**config.mk**
```make
export PLATFORM = ihp-sg13g2
export DESIGN_NAME = divider_seq_param
export DESIGN_NICKNAME = d
export VERILOG_FILES = /design/src/rtl/divider_seq_param.sv
export SDC_FILE = /design/constraint.sdc
export NUM_CORES = 1
export LEC_CHECK = 0
export CELL_PAD_IN_SITES_DETAIL_PLACEMENT = 1
export CELL_PAD_IN_SITES_GLOBAL_PLACEMENT = 1
export CORE_MARGIN = 25
export CORE_UTILIZATION = 45
export DETAILED_ROUTE_END_ITERATION = 10
export DONT_BUFFER_PORTS = 1
export GPL_TIMING_DRIVEN = 0
export PLACE_DENSITY_LB_ADDON = 0.1
export REMOVE_ABC_BUFFERS = 1
export SETUP_SLACK_MARGIN = 0.2
export SLEW_MARGIN = 15
export SYNTH_ARGS = -nofsm -noshare
export SYNTH_HDL_FRONTEND = slang
export SYNTH_SLANG_ARGS = --single-unit
```
**constraint.sdc**
```tcl
create_clock -name clk -period 1.55 [get_ports clk]
set_clock_uncertainty 0.1 [all_clocks]
set_input_delay 0.0775 -clock clk [delete_from_list [all_inputs] [get_ports clk]]
set_output_delay 0.0775 -clock clk [all_outputs]
set_load 0.01 [all_outputs]
```
**src/rtl/divider_seq_param.sv**
```systemverilog
// Sequential restoring divider, WIDTH-bit unsigned operands, MSB first.
// Optional build macro: DIVIDER_SIGNED_EN (adds the signed_mode input).
//
// Ports:
//   clk          rising-edge clock
//   rst          asynchronous reset, active-low
//   start        request, sampled only in IDLE
//   signed_mode  two's-complement operands (DIVIDER_SIGNED_EN builds only)
//   A, B         dividend / divisor, sampled with start
//   busy         high in RUN and FIN
//   done         one-cycle pulse, Q/R/err valid from this cycle
//   err          divide-by-zero flag
//   Q, R         quotient / remainder, held until the next result
module divider_seq_param #(
    parameter int WIDTH = 8
) (
    input  logic             clk,
    input  logic             rst,
    input  logic             start,
`ifdef DIVIDER_SIGNED_EN
    input  logic             signed_mode,
`endif
    input  logic [WIDTH-1:0] A,
    input  logic [WIDTH-1:0] B,
    output logic             busy,
    output logic             done,
    output logic             err,
    output logic [WIDTH-1:0] Q,
    output logic [WIDTH-1:0] R
);

    localparam int CW = $clog2(WIDTH + 1);

    typedef enum logic [1:0] {
        S_IDLE,
        S_RUN,
        S_FIN
    } state_t;

    state_t r_state;
    state_t w_next;

    logic [WIDTH-1:0] r_dvd;
    logic [WIDTH-1:0] r_dvs;
    logic [WIDTH-1:0] r_rem;
    logic [CW-1:0]    r_cnt;
    logic [WIDTH-1:0] r_q;
    logic [WIDTH-1:0] r_r;
    logic             r_err;
    logic             r_neg_q;
    logic             r_neg_r;

    logic [WIDTH-1:0] w_a_mag;
    logic [WIDTH-1:0] w_b_mag;
    logic             w_neg_q;
    logic             w_neg_r;
    logic             w_b_zero;
    logic             w_last;
    logic [WIDTH:0]   w_shift;
    logic [WIDTH:0]   w_trial;
    logic             w_qbit;
    logic [WIDTH-1:0] w_rem_nx;
    logic [WIDTH-1:0] w_quo_nx;
    logic [WIDTH-1:0] w_q_fix;
    logic [WIDTH-1:0] w_r_fix;

    // Signed operation divides magnitudes; the most negative value
    // maps to its own bit pattern, which is the correct unsigned magnitude.
`ifdef DIVIDER_SIGNED_EN
    assign w_a_mag = (signed_mode && A[WIDTH-1]) ? (~A + 1'b1) : A;
    assign w_b_mag = (signed_mode && B[WIDTH-1]) ? (~B + 1'b1) : B;
    assign w_neg_q = signed_mode & (A[WIDTH-1] ^ B[WIDTH-1]);
    assign w_neg_r = signed_mode & A[WIDTH-1];
`else
    assign w_a_mag = A;
    assign w_b_mag = B;
    assign w_neg_q = 1'b0;
    assign w_neg_r = 1'b0;
`endif

    assign w_b_zero = (B == '0);
    assign w_last   = (r_cnt == CW'(1));

    // One restoring step: the dividend register shifts out its MSB into
    // the partial remainder and collects quotient bits at its LSB.
    assign w_shift  = {r_rem, r_dvd[WIDTH-1]};
    assign w_trial  = w_shift - {1'b0, r_dvs};
    assign w_qbit   = ~w_trial[WIDTH];
    assign w_rem_nx = w_qbit ? w_trial[WIDTH-1:0] : w_shift[WIDTH-1:0];
    assign w_quo_nx = {r_dvd[WIDTH-2:0], w_qbit};
    assign w_q_fix  = r_neg_q ? (~w_quo_nx + 1'b1) : w_quo_nx;
    assign w_r_fix  = r_neg_r ? (~w_rem_nx + 1'b1) : w_rem_nx;

    always_ff @(posedge clk or negedge rst) begin
        if (!rst) begin
            r_state <= S_IDLE;
        end else begin
            r_state <= w_next;
        end
    end

    always_comb begin
        w_next = r_state;
        unique case (r_state)
            S_IDLE: if (start) w_next = w_b_zero ? S_FIN : S_RUN;
            S_RUN:  if (w_last) w_next = S_FIN;
            S_FIN:  w_next = S_IDLE;
            default: w_next = S_IDLE;
        endcase
    end

    always_ff @(posedge clk or negedge rst) begin
        if (!rst) begin
            r_dvd   <= '0;
            r_dvs   <= '0;
            r_rem   <= '0;
            r_cnt   <= '0;
            r_q     <= '0;
            r_r     <= '0;
            r_err   <= 1'b0;
            r_neg_q <= 1'b0;
            r_neg_r <= 1'b0;
        end else begin
            if (r_state == S_IDLE && start) begin
                if (w_b_zero) begin
                    r_q   <= '1;
                    r_r   <= A;
                    r_err <= 1'b1;
                end else begin
                    r_dvd   <= w_a_mag;
                    r_dvs   <= w_b_mag;
                    r_rem   <= '0;
                    r_cnt   <= CW'(WIDTH);
                    r_err   <= 1'b0;
                    r_neg_q <= w_neg_q;
                    r_neg_r <= w_neg_r;
                end
            end else if (r_state == S_RUN) begin
                r_rem <= w_rem_nx;
                r_dvd <= w_quo_nx;
                r_cnt <= r_cnt - CW'(1);
                if (w_last) begin
                    r_q <= w_q_fix;
                    r_r <= w_r_fix;
                end
            end
        end
    end

    assign busy = (r_state != S_IDLE);
    assign done = (r_state == S_FIN);
    assign err  = r_err;
    assign Q    = r_q;
    assign R    = r_r;

endmodule

```
**ihp-sg13g2_excerpts/config.mk**
```make
# Some lines of ihp-sg13g2/config.mk
# The design's config.mk overrides what is set with ?=.
export DONT_USE_CELLS += \
sg13g2_lgcp_1 \
sg13g2_sighold \
sg13g2_slgcp_1 \
sg13g2_dfrbp_2
export CORE_MARGIN ?= 17.5
export PLACE_DENSITY ?= 0.65
export MIN_ROUTING_LAYER    ?= Metal2
export MAX_ROUTING_LAYER    ?= Metal5
```
**ihp-sg13g2_excerpts/tech.lef**
```lef
# Some lines of ihp-sg13g2/lef/sg13g2_tech.lef
LAYER Metal1
  TYPE ROUTING ;
  DIRECTION HORIZONTAL ;
  PITCH 0.42 ;
  WIDTH 0.16 ;
END Metal1
LAYER Metal2
  TYPE ROUTING ;
  DIRECTION VERTICAL ;
  PITCH 0.48 ;
  WIDTH 0.20 ;
END Metal2
LAYER Metal3
  TYPE ROUTING ;
  DIRECTION HORIZONTAL ;
  PITCH 0.42 ;
  WIDTH 0.20 ;
END Metal3
LAYER Metal4
  TYPE ROUTING ;
  DIRECTION VERTICAL ;
  PITCH 0.48 ;
  WIDTH 0.20 ;
END Metal4
LAYER Metal5
  TYPE ROUTING ;
  DIRECTION HORIZONTAL ;
  PITCH 0.42 ;
  WIDTH 0.20 ;
END Metal5
# Some lines of ihp-sg13g2/lef/sg13g2_stdcell.lef
SITE CoreSite
  CLASS CORE ;
  SIZE 0.48 BY 3.78 ;
END CoreSite
```
**ihp-sg13g2_excerpts/setRC.tcl**
```tcl
# Some lines of ihp-sg13g2/setRC.tcl
# Resistance in kohm and capacitance in pF, per um of wire. Final timing uses extracted values instead.
set_layer_rc -layer Metal2 -resistance 2.53519E-03 -capacitance 1.69121E-04
set_layer_rc -layer Metal3 -resistance 1.54329E-03 -capacitance 1.82832E-04
set_layer_rc -layer Metal4 -resistance 6.31424E-04 -capacitance 1.66454E-04
set_layer_rc -layer Metal5 -resistance 6.84051E-04 -capacitance 8.57431E-05
set_wire_rc -signal -resistance 2.07259E-03 -capacitance 1.73072E-04
set_wire_rc -clock -resistance 2.48603E-03 -capacitance 1.44812E-04
```
**ihp-sg13g2_excerpts/cells.lib**
```liberty
/* Excerpt of the cell library that the flow read, with its values unchanged. It holds, for a
   selection of cell families, the type with the most instances after synthesis (run 1). It also
   covers part of the worst setup path after layout (run 1). Delay tables are given for some arcs of
   that path. Of an arc's conditions, only those that set its delay on the path are kept. Everything
   else is left out. */
/* ihp-sg13g2/lib/sg13g2_stdcell_typ_1p20V_25C.lib */
library (sg13g2_stdcell_typ_1p20V_25C) {
  delay_model : table_lookup;
  capacitive_load_unit (1,pf);
  leakage_power_unit : "1pW";
  time_unit : "1ns";
  voltage_unit : "1V";
  input_threshold_pct_fall : 50;
  input_threshold_pct_rise : 50;
  nom_temperature : 25;
  nom_voltage : 1.2;
  output_threshold_pct_fall : 50;
  output_threshold_pct_rise : 50;
  slew_lower_threshold_pct_fall : 20;
  slew_lower_threshold_pct_rise : 20;
  slew_upper_threshold_pct_fall : 80;
  slew_upper_threshold_pct_rise : 80;
  operating_conditions (sg13g2_stdcell_typ_1p20V_25C) {
    process : 1;
    temperature : 25;
    voltage : 1.2;
  }
  lu_table_template (TIMING_DELAY_7x7ds1) {
    variable_1 : input_net_transition;
    variable_2 : total_output_net_capacitance;
  }
  cell (sg13g2_a221oi_1) {
    area : 14.5152;
    pin (Y) {
      direction : "output";
      function : "!((A1*A2)+(B1*B2)+C1)";
      timing () {
        related_pin : "B2";
        timing_sense : negative_unate;
        timing_type : combinational;
        when : "(A1 * !A2 * B1 * !C1)";
        cell_rise (TIMING_DELAY_7x7ds1) {
          index_1 ("0.0186, 0.0966, 0.174, 0.3294, 0.6408, 1.263, 2.5074");
          index_2 ("0.001, 0.0234, 0.039, 0.0648, 0.108, 0.18, 0.3");
          values ( \
            "0.107336, 0.3069, 0.444153, 0.670791, 1.05023, 1.68157, 2.73412", \
            "0.136267, 0.33759, 0.475176, 0.70241, 1.08132, 1.71433, 2.76564", \
            "0.157489, 0.364341, 0.502094, 0.729024, 1.10886, 1.74051, 2.79396", \
            "0.190059, 0.415989, 0.55627, 0.784059, 1.16386, 1.79589, 2.8489", \
            "0.23475, 0.5061, 0.657984, 0.894278, 1.27707, 1.90975, 2.9628", \
            "0.292029, 0.639331, 0.81966, 1.08393, 1.48967, 2.13348, 3.18669", \
            "0.375875, 0.83052, 1.06028, 1.38107, 1.84952, 2.54799, 3.6347" \
          );
        }
      }
    }
    pin (A1) {
      direction : "input";
      capacitance : 0.00296655;
      rise_capacitance : 0.00294125;
      fall_capacitance : 0.00299185;
    }
    pin (A2) {
      direction : "input";
      capacitance : 0.00300247;
      rise_capacitance : 0.00305076;
      fall_capacitance : 0.00295419;
    }
    pin (B1) {
      direction : "input";
      capacitance : 0.00292453;
      rise_capacitance : 0.00291621;
      fall_capacitance : 0.00293285;
    }
    pin (B2) {
      direction : "input";
      capacitance : 0.00302059;
      rise_capacitance : 0.00308525;
      fall_capacitance : 0.00295594;
    }
    pin (C1) {
      direction : "input";
      capacitance : 0.0028559;
      rise_capacitance : 0.00293337;
      fall_capacitance : 0.00277843;
    }
  }
  cell (sg13g2_a22oi_1) {
    area : 10.8486;
    cell_leakage_power : 138.865;
    pin (Y) {
      direction : "output";
      function : "!((A1*A2)+(B1*B2))";
    }
    pin (A1) {
      direction : "input";
      capacitance : 0.00310361;
      rise_capacitance : 0.00308057;
      fall_capacitance : 0.00312665;
    }
    pin (A2) {
      direction : "input";
      capacitance : 0.00309569;
      rise_capacitance : 0.00314706;
      fall_capacitance : 0.00304433;
    }
    pin (B1) {
      direction : "input";
      capacitance : 0.00303787;
      rise_capacitance : 0.00317505;
      fall_capacitance : 0.0029007;
    }
    pin (B2) {
      direction : "input";
      capacitance : 0.00301539;
      rise_capacitance : 0.00307879;
      fall_capacitance : 0.002952;
    }
  }
  cell (sg13g2_dfrbpq_1) {
    area : 48.9888;
    cell_leakage_power : 510.516;
    pin (Q) {
      direction : "output";
      function : "IQ";
    }
    pin (CLK) {
      direction : "input";
      capacitance : 0.00276968;
      rise_capacitance : 0.00296935;
      fall_capacitance : 0.00253673;
    }
    pin (D) {
      direction : "input";
      capacitance : 0.00141962;
      rise_capacitance : 0.00140953;
      fall_capacitance : 0.00142972;
    }
    pin (RESET_B) {
      direction : "input";
      capacitance : 0.00508666;
      rise_capacitance : 0.00509659;
      fall_capacitance : 0.00507838;
    }
    ff (IQ,IQN) {
      clear : "RESET_B'";
      clocked_on : "CLK";
      next_state : "D";
    }
  }
  cell (sg13g2_inv_1) {
    area : 5.4432;
    cell_leakage_power : 63.0032;
    pin (Y) {
      direction : "output";
      function : "!(A)";
    }
    pin (A) {
      direction : "input";
      capacitance : 0.00286745;
      rise_capacitance : 0.0029192;
      fall_capacitance : 0.00281571;
    }
  }
  cell (sg13g2_nand2_1) {
    area : 7.2576;
    cell_leakage_power : 81.2456;
    pin (Y) {
      direction : "output";
      function : "!(A*B)";
    }
    pin (A) {
      direction : "input";
      capacitance : 0.00288593;
      rise_capacitance : 0.00292764;
      fall_capacitance : 0.00284422;
    }
    pin (B) {
      direction : "input";
      capacitance : 0.00297812;
      rise_capacitance : 0.00309603;
      fall_capacitance : 0.0028602;
    }
  }
  cell (sg13g2_nand3_1) {
    area : 9.072;
    pin (Y) {
      direction : "output";
      function : "!(A*B*C)";
      timing () {
        related_pin : "C";
        timing_sense : negative_unate;
        timing_type : combinational;
        cell_fall (TIMING_DELAY_7x7ds1) {
          index_1 ("0.0186, 0.0966, 0.174, 0.3294, 0.6408, 1.263, 2.5074");
          index_2 ("0.001, 0.0234, 0.039, 0.0648, 0.108, 0.18, 0.3");
          values ( \
            "0.0571511, 0.192513, 0.285443, 0.439264, 0.696317, 1.12471, 1.839", \
            "0.0828929, 0.223763, 0.317191, 0.471129, 0.728545, 1.15743, 1.87152", \
            "0.099889, 0.250183, 0.344842, 0.499122, 0.756678, 1.18554, 1.8998", \
            "0.123249, 0.295429, 0.395541, 0.55316, 0.811579, 1.24064, 1.95658", \
            "0.153729, 0.37037, 0.482429, 0.65214, 0.919915, 1.35218, 2.06685", \
            "0.191117, 0.4857, 0.621321, 0.817591, 1.11162, 1.56554, 2.29138", \
            "0.248953, 0.650458, 0.832689, 1.07665, 1.42319, 1.93123, 2.70611" \
          );
        }
      }
    }
    pin (A) {
      direction : "input";
      capacitance : 0.00287977;
      rise_capacitance : 0.00291574;
      fall_capacitance : 0.0028438;
    }
    pin (B) {
      direction : "input";
      capacitance : 0.00300949;
      rise_capacitance : 0.00311491;
      fall_capacitance : 0.00290407;
    }
    pin (C) {
      direction : "input";
      capacitance : 0.00297917;
      rise_capacitance : 0.00310025;
      fall_capacitance : 0.00285809;
    }
  }
}
```
* Use of the excerpt's cells after synthesis (run 1)
** Instances and area
- dfrbpq_1 :: number 47, area 2302.5 µm²
- inv_1 :: number 28, area 152.4 µm²
- nand2_1 :: number 25, area 181.4 µm²
- a22oi_1 :: number 23, area 249.5 µm²
- nand3_1 :: number 13, area 117.9 µm²
- a221oi_1 :: number 6, area 87.1 µm²
- types not in the excerpt (20) :: number 147, area 1545.9 µm²
- all cells :: number 289, area 4636.7 µm²

* Worst setup path after layout (run 1), arc by arc
Extracted parasitics: loads include the wires, and delays are computed at the effective capacitance, not at the whole load.
** Launch
- Kind :: register to register
- Launch clock arrival :: 0.2384 ns
** Arcs
- dfrbpq_2 :: pins CLK -> Q, transitions rise -> fall, wire delay to the input 0.0000 ns, input slew 0.0505 ns, fanout 2, load capacitance 0.0158 pF, cell delay 0.2022 ns, output arrival 0.4406 ns
- nand2b_2 :: pins A_N -> Y, transitions fall -> fall, wire delay to the input 0.0003 ns, input slew 0.0371 ns, fanout 2, load capacitance 0.0117 pF, cell delay 0.1175 ns, output arrival 0.5584 ns
- a21oi_2 :: pins A1 -> Y, transitions fall -> rise, wire delay to the input 0.0002 ns, input slew 0.0560 ns, fanout 2, load capacitance 0.0106 pF, cell delay 0.0838 ns, output arrival 0.6424 ns
- o21ai_1 :: pins A2 -> Y, transitions rise -> fall, wire delay to the input 0.0001 ns, input slew 0.0703 ns, fanout 1, load capacitance 0.0037 pF, cell delay 0.0670 ns, output arrival 0.7095 ns
- buf_2 :: pins A -> X, transitions fall -> fall, wire delay to the input 0.0000 ns, input slew 0.0429 ns, fanout 5, load capacitance 0.0286 pF, cell delay 0.1092 ns, output arrival 0.8187 ns
- a221oi_1 :: pins B2 -> Y, transitions fall -> rise, wire delay to the input 0.0009 ns, input slew 0.0562 ns, fanout 1, load capacitance 0.0062 pF, cell delay 0.1673 ns, output arrival 0.9869 ns
- buf_2 :: pins A -> X, transitions rise -> rise, wire delay to the input 0.0001 ns, input slew 0.1435 ns, fanout 2, load capacitance 0.0259 pF, cell delay 0.1470 ns, output arrival 1.1340 ns
- buf_8 :: pins A -> X, transitions rise -> rise, wire delay to the input 0.0008 ns, input slew 0.0652 ns, fanout 2, load capacitance 0.0135 pF, cell delay 0.0834 ns, output arrival 1.2181 ns
- nand3_1 :: pins C -> Y, transitions rise -> fall, wire delay to the input 0.0002 ns, input slew 0.0224 ns, fanout 2, load capacitance 0.0145 pF, cell delay 0.1401 ns, output arrival 1.3584 ns
- a21oi_2 :: pins A2 -> Y, transitions fall -> rise, wire delay to the input 0.0003 ns, input slew 0.1449 ns, fanout 5, load capacitance 0.0263 pF, cell delay 0.1700 ns, output arrival 1.5287 ns
- buf_2 :: pins A -> X, transitions rise -> rise, wire delay to the input 0.0004 ns, input slew 0.1377 ns, fanout 1, load capacitance 0.0053 pF, cell delay 0.1131 ns, output arrival 1.6421 ns
- a22oi_1 :: pins A1 -> Y, transitions rise -> fall, wire delay to the input 0.0000 ns, input slew 0.0282 ns, fanout 2, load capacitance 0.0124 pF, cell delay 0.0975 ns, output arrival 1.7396 ns
- a22oi_1 :: pins B1 -> Y, transitions fall -> rise, wire delay to the input 0.0002 ns, input slew 0.0978 ns, fanout 1, load capacitance 0.0027 pF, cell delay 0.0984 ns, output arrival 1.8382 ns
** End of the path
- Arrival :: 1.8382 ns
- Data required time :: 1.5565 ns
- Setup slack :: -0.2817 ns

==> flow_summary.ini, run 1 <==
[yosys]
seq_area_frac_synth_pct = 49.66
avgSynthCellArea_sq_um = 16.05
synth_area_leaders = dfrbpq_1 50%, a22oi_1 5.4%, a21oi_1 4.3%
yosysMostFrequentCell = dfrbpq_1
synth_area_leader_cell = dfrbpq_1
synthTopCellsByCount = 47 x dfrbpq_1, 28 x inv_1, 25 x nand2_1
synthesis.area_sq_um = 4638
synth_top_cell_area_share_pct = 49.66
synth_flop_cell = dfrbpq_1
synth_warnings = 1
ys_types = 26
synth-seq-cells = 47
syn_inst = 289

[layout]
num_antenna_cells = 0
drive_gt1_share_pct = 18.34
area_delta_synth_final_pct = 28.91
fin_area_sq_um = 5978
final_util_pct = 60.35
num-fill-cells = 671
multi_input_area_sq_um = 2143
final_net_count = 429
seqCellArea_sq_um = 2328

[clocking]
root_buffer = buf_4
insertion_delay_ns = 0.24
htree_num_levels = 3
clk_path_buf_depth = 2
cts_tree = built
numCtsBuffers = 9
numClockSinks = 47
clk_pin_slew_worst_paths_ns = 0.05

[worst_setup_path]
crit_type = reg -> reg
critPathCaptureType = flop
rrSetupSlack_ns = -0.28
startpoint_type = flop
r2r_end = R[6]
arrival_ns = 1.84
critPathLaunch = r_dvd[7]
reg2reg_depth = 12
cp-endpoint = R[6]
critPathRequiredTime_ns = 1.56
cp_max_fo = 5
reg2reg_from = r_dvd[7]

[sta]
tns_ns = -3.986
rsz0062_at_grt = yes
fin_ws_ns = -0.2817
fin_crit_sh_pct = 118.2
setup_viol = 18
finalHoldViolCount = 0
fin_crit_ns = 1.832
worst_slew_pin_slew_ns = 0.2687
slew_viol_final = 0
drv_fanout = 0
whs_ns = 0.08352
slew_headroom_pct = 89.28
fmax_mhz = 545.9

[floorplan]
io_pins = 38
fp.dieW_um = 151.5
n_tap_cell = 0
die_h_um = 151.5
start_util_pct = 46.81
core-area_sq_um = 9907
die-area_sq_um = 22960
rows = 26

[status]
violations = setup timing
outcome = finished, violations left

[global_route]
track_usage_pct = 6.620
grt_pass1_vias = 2561
grt_pass1_wl_mm = 17.35
grt_overflow = 0
antenna_found_initial = 0
grt_max_degree = 48

[drt]
drtIter0Drc = 198
firstDrtPassIters = 4
via_per_inst = 6.330
drc = 0
drt_wl_total_mm = 12.03
wl_per_cell_um = 29.41
vias = 2589
ant_nets = 0

[placed_design]
hpwl_mm = 7.584
gp_congestion = 0.4796
dpl_cell_area_sq_um = 4659
portBuffers = 0

[min_path]
min-delay-start = B[5]
hold_path.class = in -> reg

[flow_run]
cap_violations = 0
layout make-up:
type | count | share of cell area (%)
flip-flops and latches | 47 | 38.94
clock inverters | 1 | 0.09105
clock buffers | 9 | 2.185
repair buffers | 121 | 20.30
multi-input cells | 203 | 35.84
inverters | 28 | 2.640
state kept, by name (all words and copies together) (netlist names):
name / flops
r_dvd: 8
Q: 8
r_dvs: 8
r_state: 2
r_rem: 8
err: 1
r_cnt: 4
R: 8
kinds of logic after synthesis:
logic type                count (synthesis)  synth area share, %
DFF                                      47                49.66
xor gates and xnor gates                 18                5.635
muxes                                     7                2.739
AOI/OAI and AO/OA                        79                17.71
and+or+nand+nor                          99                18.63
buffers and inverters                    39                5.635
per-stage QoR:
stage               cells  setup slack (ns)
floorplan             278           -0.1148
global placement      278           -0.8012
detailed placement    296           -0.7335
CTS                   371           -0.1683
global route          409           -0.3800
finish                409           -0.2817
metal layers:
layer   share of wire [%]  wire, um  global-route usage (%)  vias up
Metal5                  0         0                       0        -
Metal3                 42      5046                   10.01       77
Metal4                4.2       500                  0.1744        0
Metal1                  -         -                       -     1288
Metal2                 54      6481                   17.13     1224
worst max-delay path: stages, from the launching register on:
cell and delay (ns):
dfrbpq_2 0.20, nand2b_2 0.12, a21oi_2 0.08, o21ai_1 0.07, buf_2 0.11, a221oi_1 0.17, buf_2 0.15, buf_8 0.08
nand3_1 0.14, a21oi_2 0.17, buf_2 0.11, a22oi_1 0.10, a22oi_1 0.10
layout by cell type, fill, tap and decap left out, drive strengths merged:
cell type	n
buf	112
dfrbpq	47
inv	29
nand2	25
a21oi	25
a22oi	23
o21ai	21
dlygate4sd3	18
nor2	18
nand3	13
and2	12
xnor2	10
nand2b	9
xor2	8
nor2b	8
mux2	7
a221oi	6
nand4	6
nor4	5
a21o	4
nand3b	1
or2	1
and3	1
worst min path at each step:
| stage | cells past startpoint | endpoint | slack (ns) |
|---|---|---|---|
| 6_report | 4 | err | 0.08 |
| 5_1_grt | 4 | err | 0.1 |
| 4_1_cts | 3 | err | 0.07 |
| 3_5_place_dp | 0 | r_cnt[3] | 0.1 |
| 3_3_place_gp | 0 | r_cnt[3] | 0.1 |
| 2_1_floorplan | 0 | Q[0] | 0.07 |
what timing repair did:
action                                  in CTS  in global routing
resized for setup                           43                 21
endpoints found under the hold margin       71                  0
pin swaps                                   34                 25
endpoints found under the setup margin      44                 31
hold buffers                                18                  0
setup buffers                               47                 31
Power of run 1 is not shown: default switching activity piles up to over one toggle a cycle in this logic, so the estimate is an artifact.
==> run 2, diff against run 1 <==
- CORE_MARGIN: 25 -> default
- SKIP_LAST_GASP: default -> 1
==> flow_summary.ini, run 2 (same netlist as run 1, synthesis figures left out) <==
[worst_setup_path]
reg2reg_depth = 11
critPathRequiredTime_ns = 1.55
r2r_end = R[5]
critPathCaptureType = flop
reg2reg_from = r_rem[4]
crit_type = reg -> reg
startpoint_type = flop
rrSetupSlack_ns = -0.26
arrival_ns = 1.81
cp_max_fo = 8

[sta]
tns_ns = -3.461
finalHoldViolCount = 0
fin_ws_ns = -0.2563
slew_viol_final = 0
fin_crit_ns = 1.806
fmax_mhz = 553.6
setup_viol = 18
worst_slew_pin_slew_ns = 0.3337
rsz0062_at_grt = yes
drv_fanout = 0
fin_crit_sh_pct = 116.5
slew_headroom_pct = 86.69

[floorplan]
die_h_um = 136.5
core-area_sq_um = 9907
die-area_sq_um = 18640
fp.dieW_um = 136.5
n_tap_cell = 0
rows = 26
start_util_pct = 46.81
io_pins = 38

[min_path]
hold_path_end = err
min-delay-start = start
hold_path.class = in -> reg
hold_path_depth = 3

[layout]
fin_area_sq_um = 5900
num_antenna_cells = 0
final_cell_mix = 69 x buf_1, 33 x dfrbpq_1, 27 x inv_1
final_util_pct = 59.56
final_common_cell = buf_1
drive_gt1_share_pct = 18.11
num-fill-cells = 657
area_delta_synth_final_pct = 27.23
final_net_count = 423

[placed_design]
hpwl_mm = 7.091
dpl_cell_area_sq_um = 4659
portBuffers = 0
dpl_worst_slack_ns = -0.6944
gp_congestion = 0.4729

[clocking]
clk_path_buf_depth = 2
numCtsBuffers = 9
root_buffer = buf_4
cts_tree = built
clk_pin_slew_worst_paths_ns = 0.05
insertion_delay_ns = 0.24
numClockSinks = 47
htree_num_levels = 3

[global_route]
grt_max_degree = 48
track_usage_pct = 8.674
grt_pass1_vias = 2554
grt_pass1_wl_mm = 17.48
grt_overflow = 0
antenna_found_initial = 0

[status]
outcome = finished, violations left
violations = setup timing

[drt]
wl_per_cell_um = 30.22
drc = 0
via_per_inst = 6.328
firstDrtPassIters = 4
drt_wl_total_mm = 12.18
vias = 2550
drtIter0Drc = 199
ant_nets = 0

[flow_run]
cap_violations = 0
==> run 2: worst max path at each step <==
stage,to,slack [ns],cells past startpoint,start
final,R[5],-0.26,11,r_rem[4]
after detailed placement,r_rem[4],-0.69,8,r_rem[0]
after CTS,R[4],-0.18,10,r_rem[5]
after floorplan,r_cnt[2],-0.11,6,r_state[0]
after global routing,R[1],-0.38,13,r_rem[3]
after global placement,r_cnt[1],-0.82,7,r_state[0]
==> run 2: area by class of cell <==
class	count	area (sq um)	share of cell area, %
sequential	47	2328	39.45
inverter	28	156.0	2.645
timing repair buffer	115	1143	19.37
clock inverter	1	5.443	0.09225
clock buffer	9	130.6	2.214
multi-input combinational	203	2137	36.22
==> run 2: repair_timing <==
| action | CTS | global route |
|---|---|---|
| endpoints found under the hold margin | 71 | 0 |
| setup endpoints to repair | 44 | 37 |
| resized for setup | 40 | 24 |
| setup buffers | 50 | 22 |
| hold buffers | 18 | 0 |
| pin swaps | 27 | 25 |
==> run 2: critical path, stage by stage (launching register included) <==
cell and delay (ns):
dfrbpq_2 0.20, buf_4 0.10, o21ai_1 0.16, a21oi_2 0.11, a221oi_1 0.16, buf_2 0.13
buf_8 0.09, nand3_1 0.12, a21oi_2 0.18, buf_1 0.11, a22oi_1 0.09, o21ai_1 0.11
==> run 2: through the flow <==
| step | std cells | hold WS (ns) |
|---|---|---|
| final | 403 | 0.09923 |
| after CTS | 374 | 0.06679 |
| after global placement | 278 | 0.09317 |
| after global routing | 403 | 0.08130 |
| after detailed placement | 296 | 0.09817 |
| after floorplan | 278 | 0.07451 |
==> run 2: metal layers <==
| layer | vias up | GRT usage (%) | wire [um] |
|---|---|---|---|
| Metal5 | - | 0 | 0 |
| Metal2 | 1219 | 22.89 | 6771 |
| Metal4 | 0 | 0 | 373 |
| Metal3 | 59 | 12.96 | 5032 |
| Metal1 | 1272 | - | - |
Power of run 2 is left out for the same reason.
==> run 3, diff against run 2 <==
- CORE_UTILIZATION: 45 -> 46
- CTS_BUF_LIST: default -> sg13g2_buf_8
==> flow_summary.ini, run 3 (same netlist as run 1, synthesis figures left out) <==
[status]
outcome = finished, violations left
violations = setup timing

[sta]
slew_headroom_pct = 90.15
fin_crit_ns = 1.921
drv_fanout = 0
fmax_mhz = 520.5
slew_viol_final = 0
fin_crit_sh_pct = 124.0
whs_ns = 0.01577
rsz0062_at_grt = yes
finalHoldViolCount = 0
worst_slew_pin_slew_ns = 0.2469
setup_viol = 18
fin_ws_ns = -0.3714

[layout]
num-fill-cells = 645
final_net_count = 418
multi_input_area_sq_um = 2132
final_common_cell = buf_1
final_cells = 398
final_util_pct = 61.17
seqCellArea_sq_um = 2322
final_cell_mix = 62 x buf_1, 36 x dfrbpq_1, 28 x inv_1
area_delta_synth_final_pct = 29.42
num_antenna_cells = 0
drive_gt1_share_pct = 17.59

[placed_design]
gp_congestion = 0.4841
portBuffers = 0
dpl.cell_count = 296
hpwl_mm = 7.313

[floorplan]
die_h_um = 135.4
fp.dieW_um = 135.4
rows = 26
die-area_sq_um = 18330
core-area_sq_um = 9812
n_tap_cell = 0
io_pins = 38
start_util_pct = 47.26

[clocking]
root_buffer = buf_8
htree_num_levels = 3
numClockSinks = 47
clk_path_buf_depth = 2
clk_pin_slew_worst_paths_ns = 0.03
cts_tree = built
insertion_delay_ns = 0.18
numCtsBuffers = 9

[worst_setup_path]
startpoint_type = flop
critPathLaunch = r_dvs[4]
cp_max_fo = 5
crit_type = reg -> reg
critPathRequiredTime_ns = 1.50
reg2reg_depth = 11
critPathCaptureType = flop
arrival_ns = 1.87
reg2reg_from = r_dvs[4]

[flow_run]
cap_violations = 0

[global_route]
grt_max_degree = 48
grt_pass1_wl_mm = 16.55
grt_pass1_vias = 2426
track_usage_pct = 8.287
grt_overflow = 0
antenna_found_initial = 0

[min_path]
hold_path.class = in -> reg
hold_path_depth = 2
min-delay-start = A[1]

[drt]
vias = 2617
ant_nets = 0
firstDrtPassIters = 4
wl_per_cell_um = 31.21
drt_wl_total_mm = 12.42
via_per_inst = 6.575
drc = 0
drtIter0Drc = 217
run 3: cell count changes in the layout (fill, tap and decap cells not counted), moves of 2 or more:
cell and change:
buf_16 +2, dfrbpq_1 +3, buf_4 -9, dfrbpq_2 -3, buf_1 -7, buf_8 +9
run 3: area by class of cell:
class	instances	area share (%)
clock inverter	1	0.09069
clock buffer	9	3.537
multi-input combinational	203	35.52
sequential	47	38.69
inverter	28	2.570
timing repair buffer	110	19.59
run 3: critical path, cell delays in order (launching register included):
cell and delay [ns]:
dfrbpq_1 0.25, nor2b_2 0.09, o21ai_1 0.16, a21oi_2 0.12, a221oi_1 0.24, buf_1 0.15
nand3_1 0.17, a21oi_2 0.16, buf_1 0.10, a22oi_1 0.08, buf_4 0.11, a21oi_1 0.07
run 3: stage by stage:
step           setup WS (ns)  area (sq um)  setup TNS, ns
2_1_floorplan        -0.1148          4529         -1.392
3_3_place_gp         -0.7983          4529         -17.65
3_5_place_dp         -0.7045          4659         -10.58
4_1_cts              -0.1960          5489         -9.413
5_1_grt              -0.4872          6002         -7.468
6_report             -0.3714          6002         -5.240
run 3: layer usage:
metal	vias up	wire length, um	GRT usage [%]
Metal5	-	0	0
Metal4	0	491	0
Metal3	90	5169	12.43
Metal2	1264	6761	21.83
Metal1	1263	-	-
run 3: final timing paths:
kind,endpoint,slack (ns)
min reg2reg,r_dvd[6],0.18
min,R[1],0.02
max in group asynchronous,R[7],0.32
max,r_rem[4],-0.37
min in group asynchronous,r_dvd[2],0.52
max reg2reg,r_rem[4],-0.37
run 3: repair_timing:
action,in CTS,in global routing
setup buffers,28,40
endpoints found under the hold margin,64,1
resized for setup,37,24
endpoints found under the setup margin,45,57
hold buffers,16,1
pin swaps,24,21
Power of run 3 is left out for the same reason.
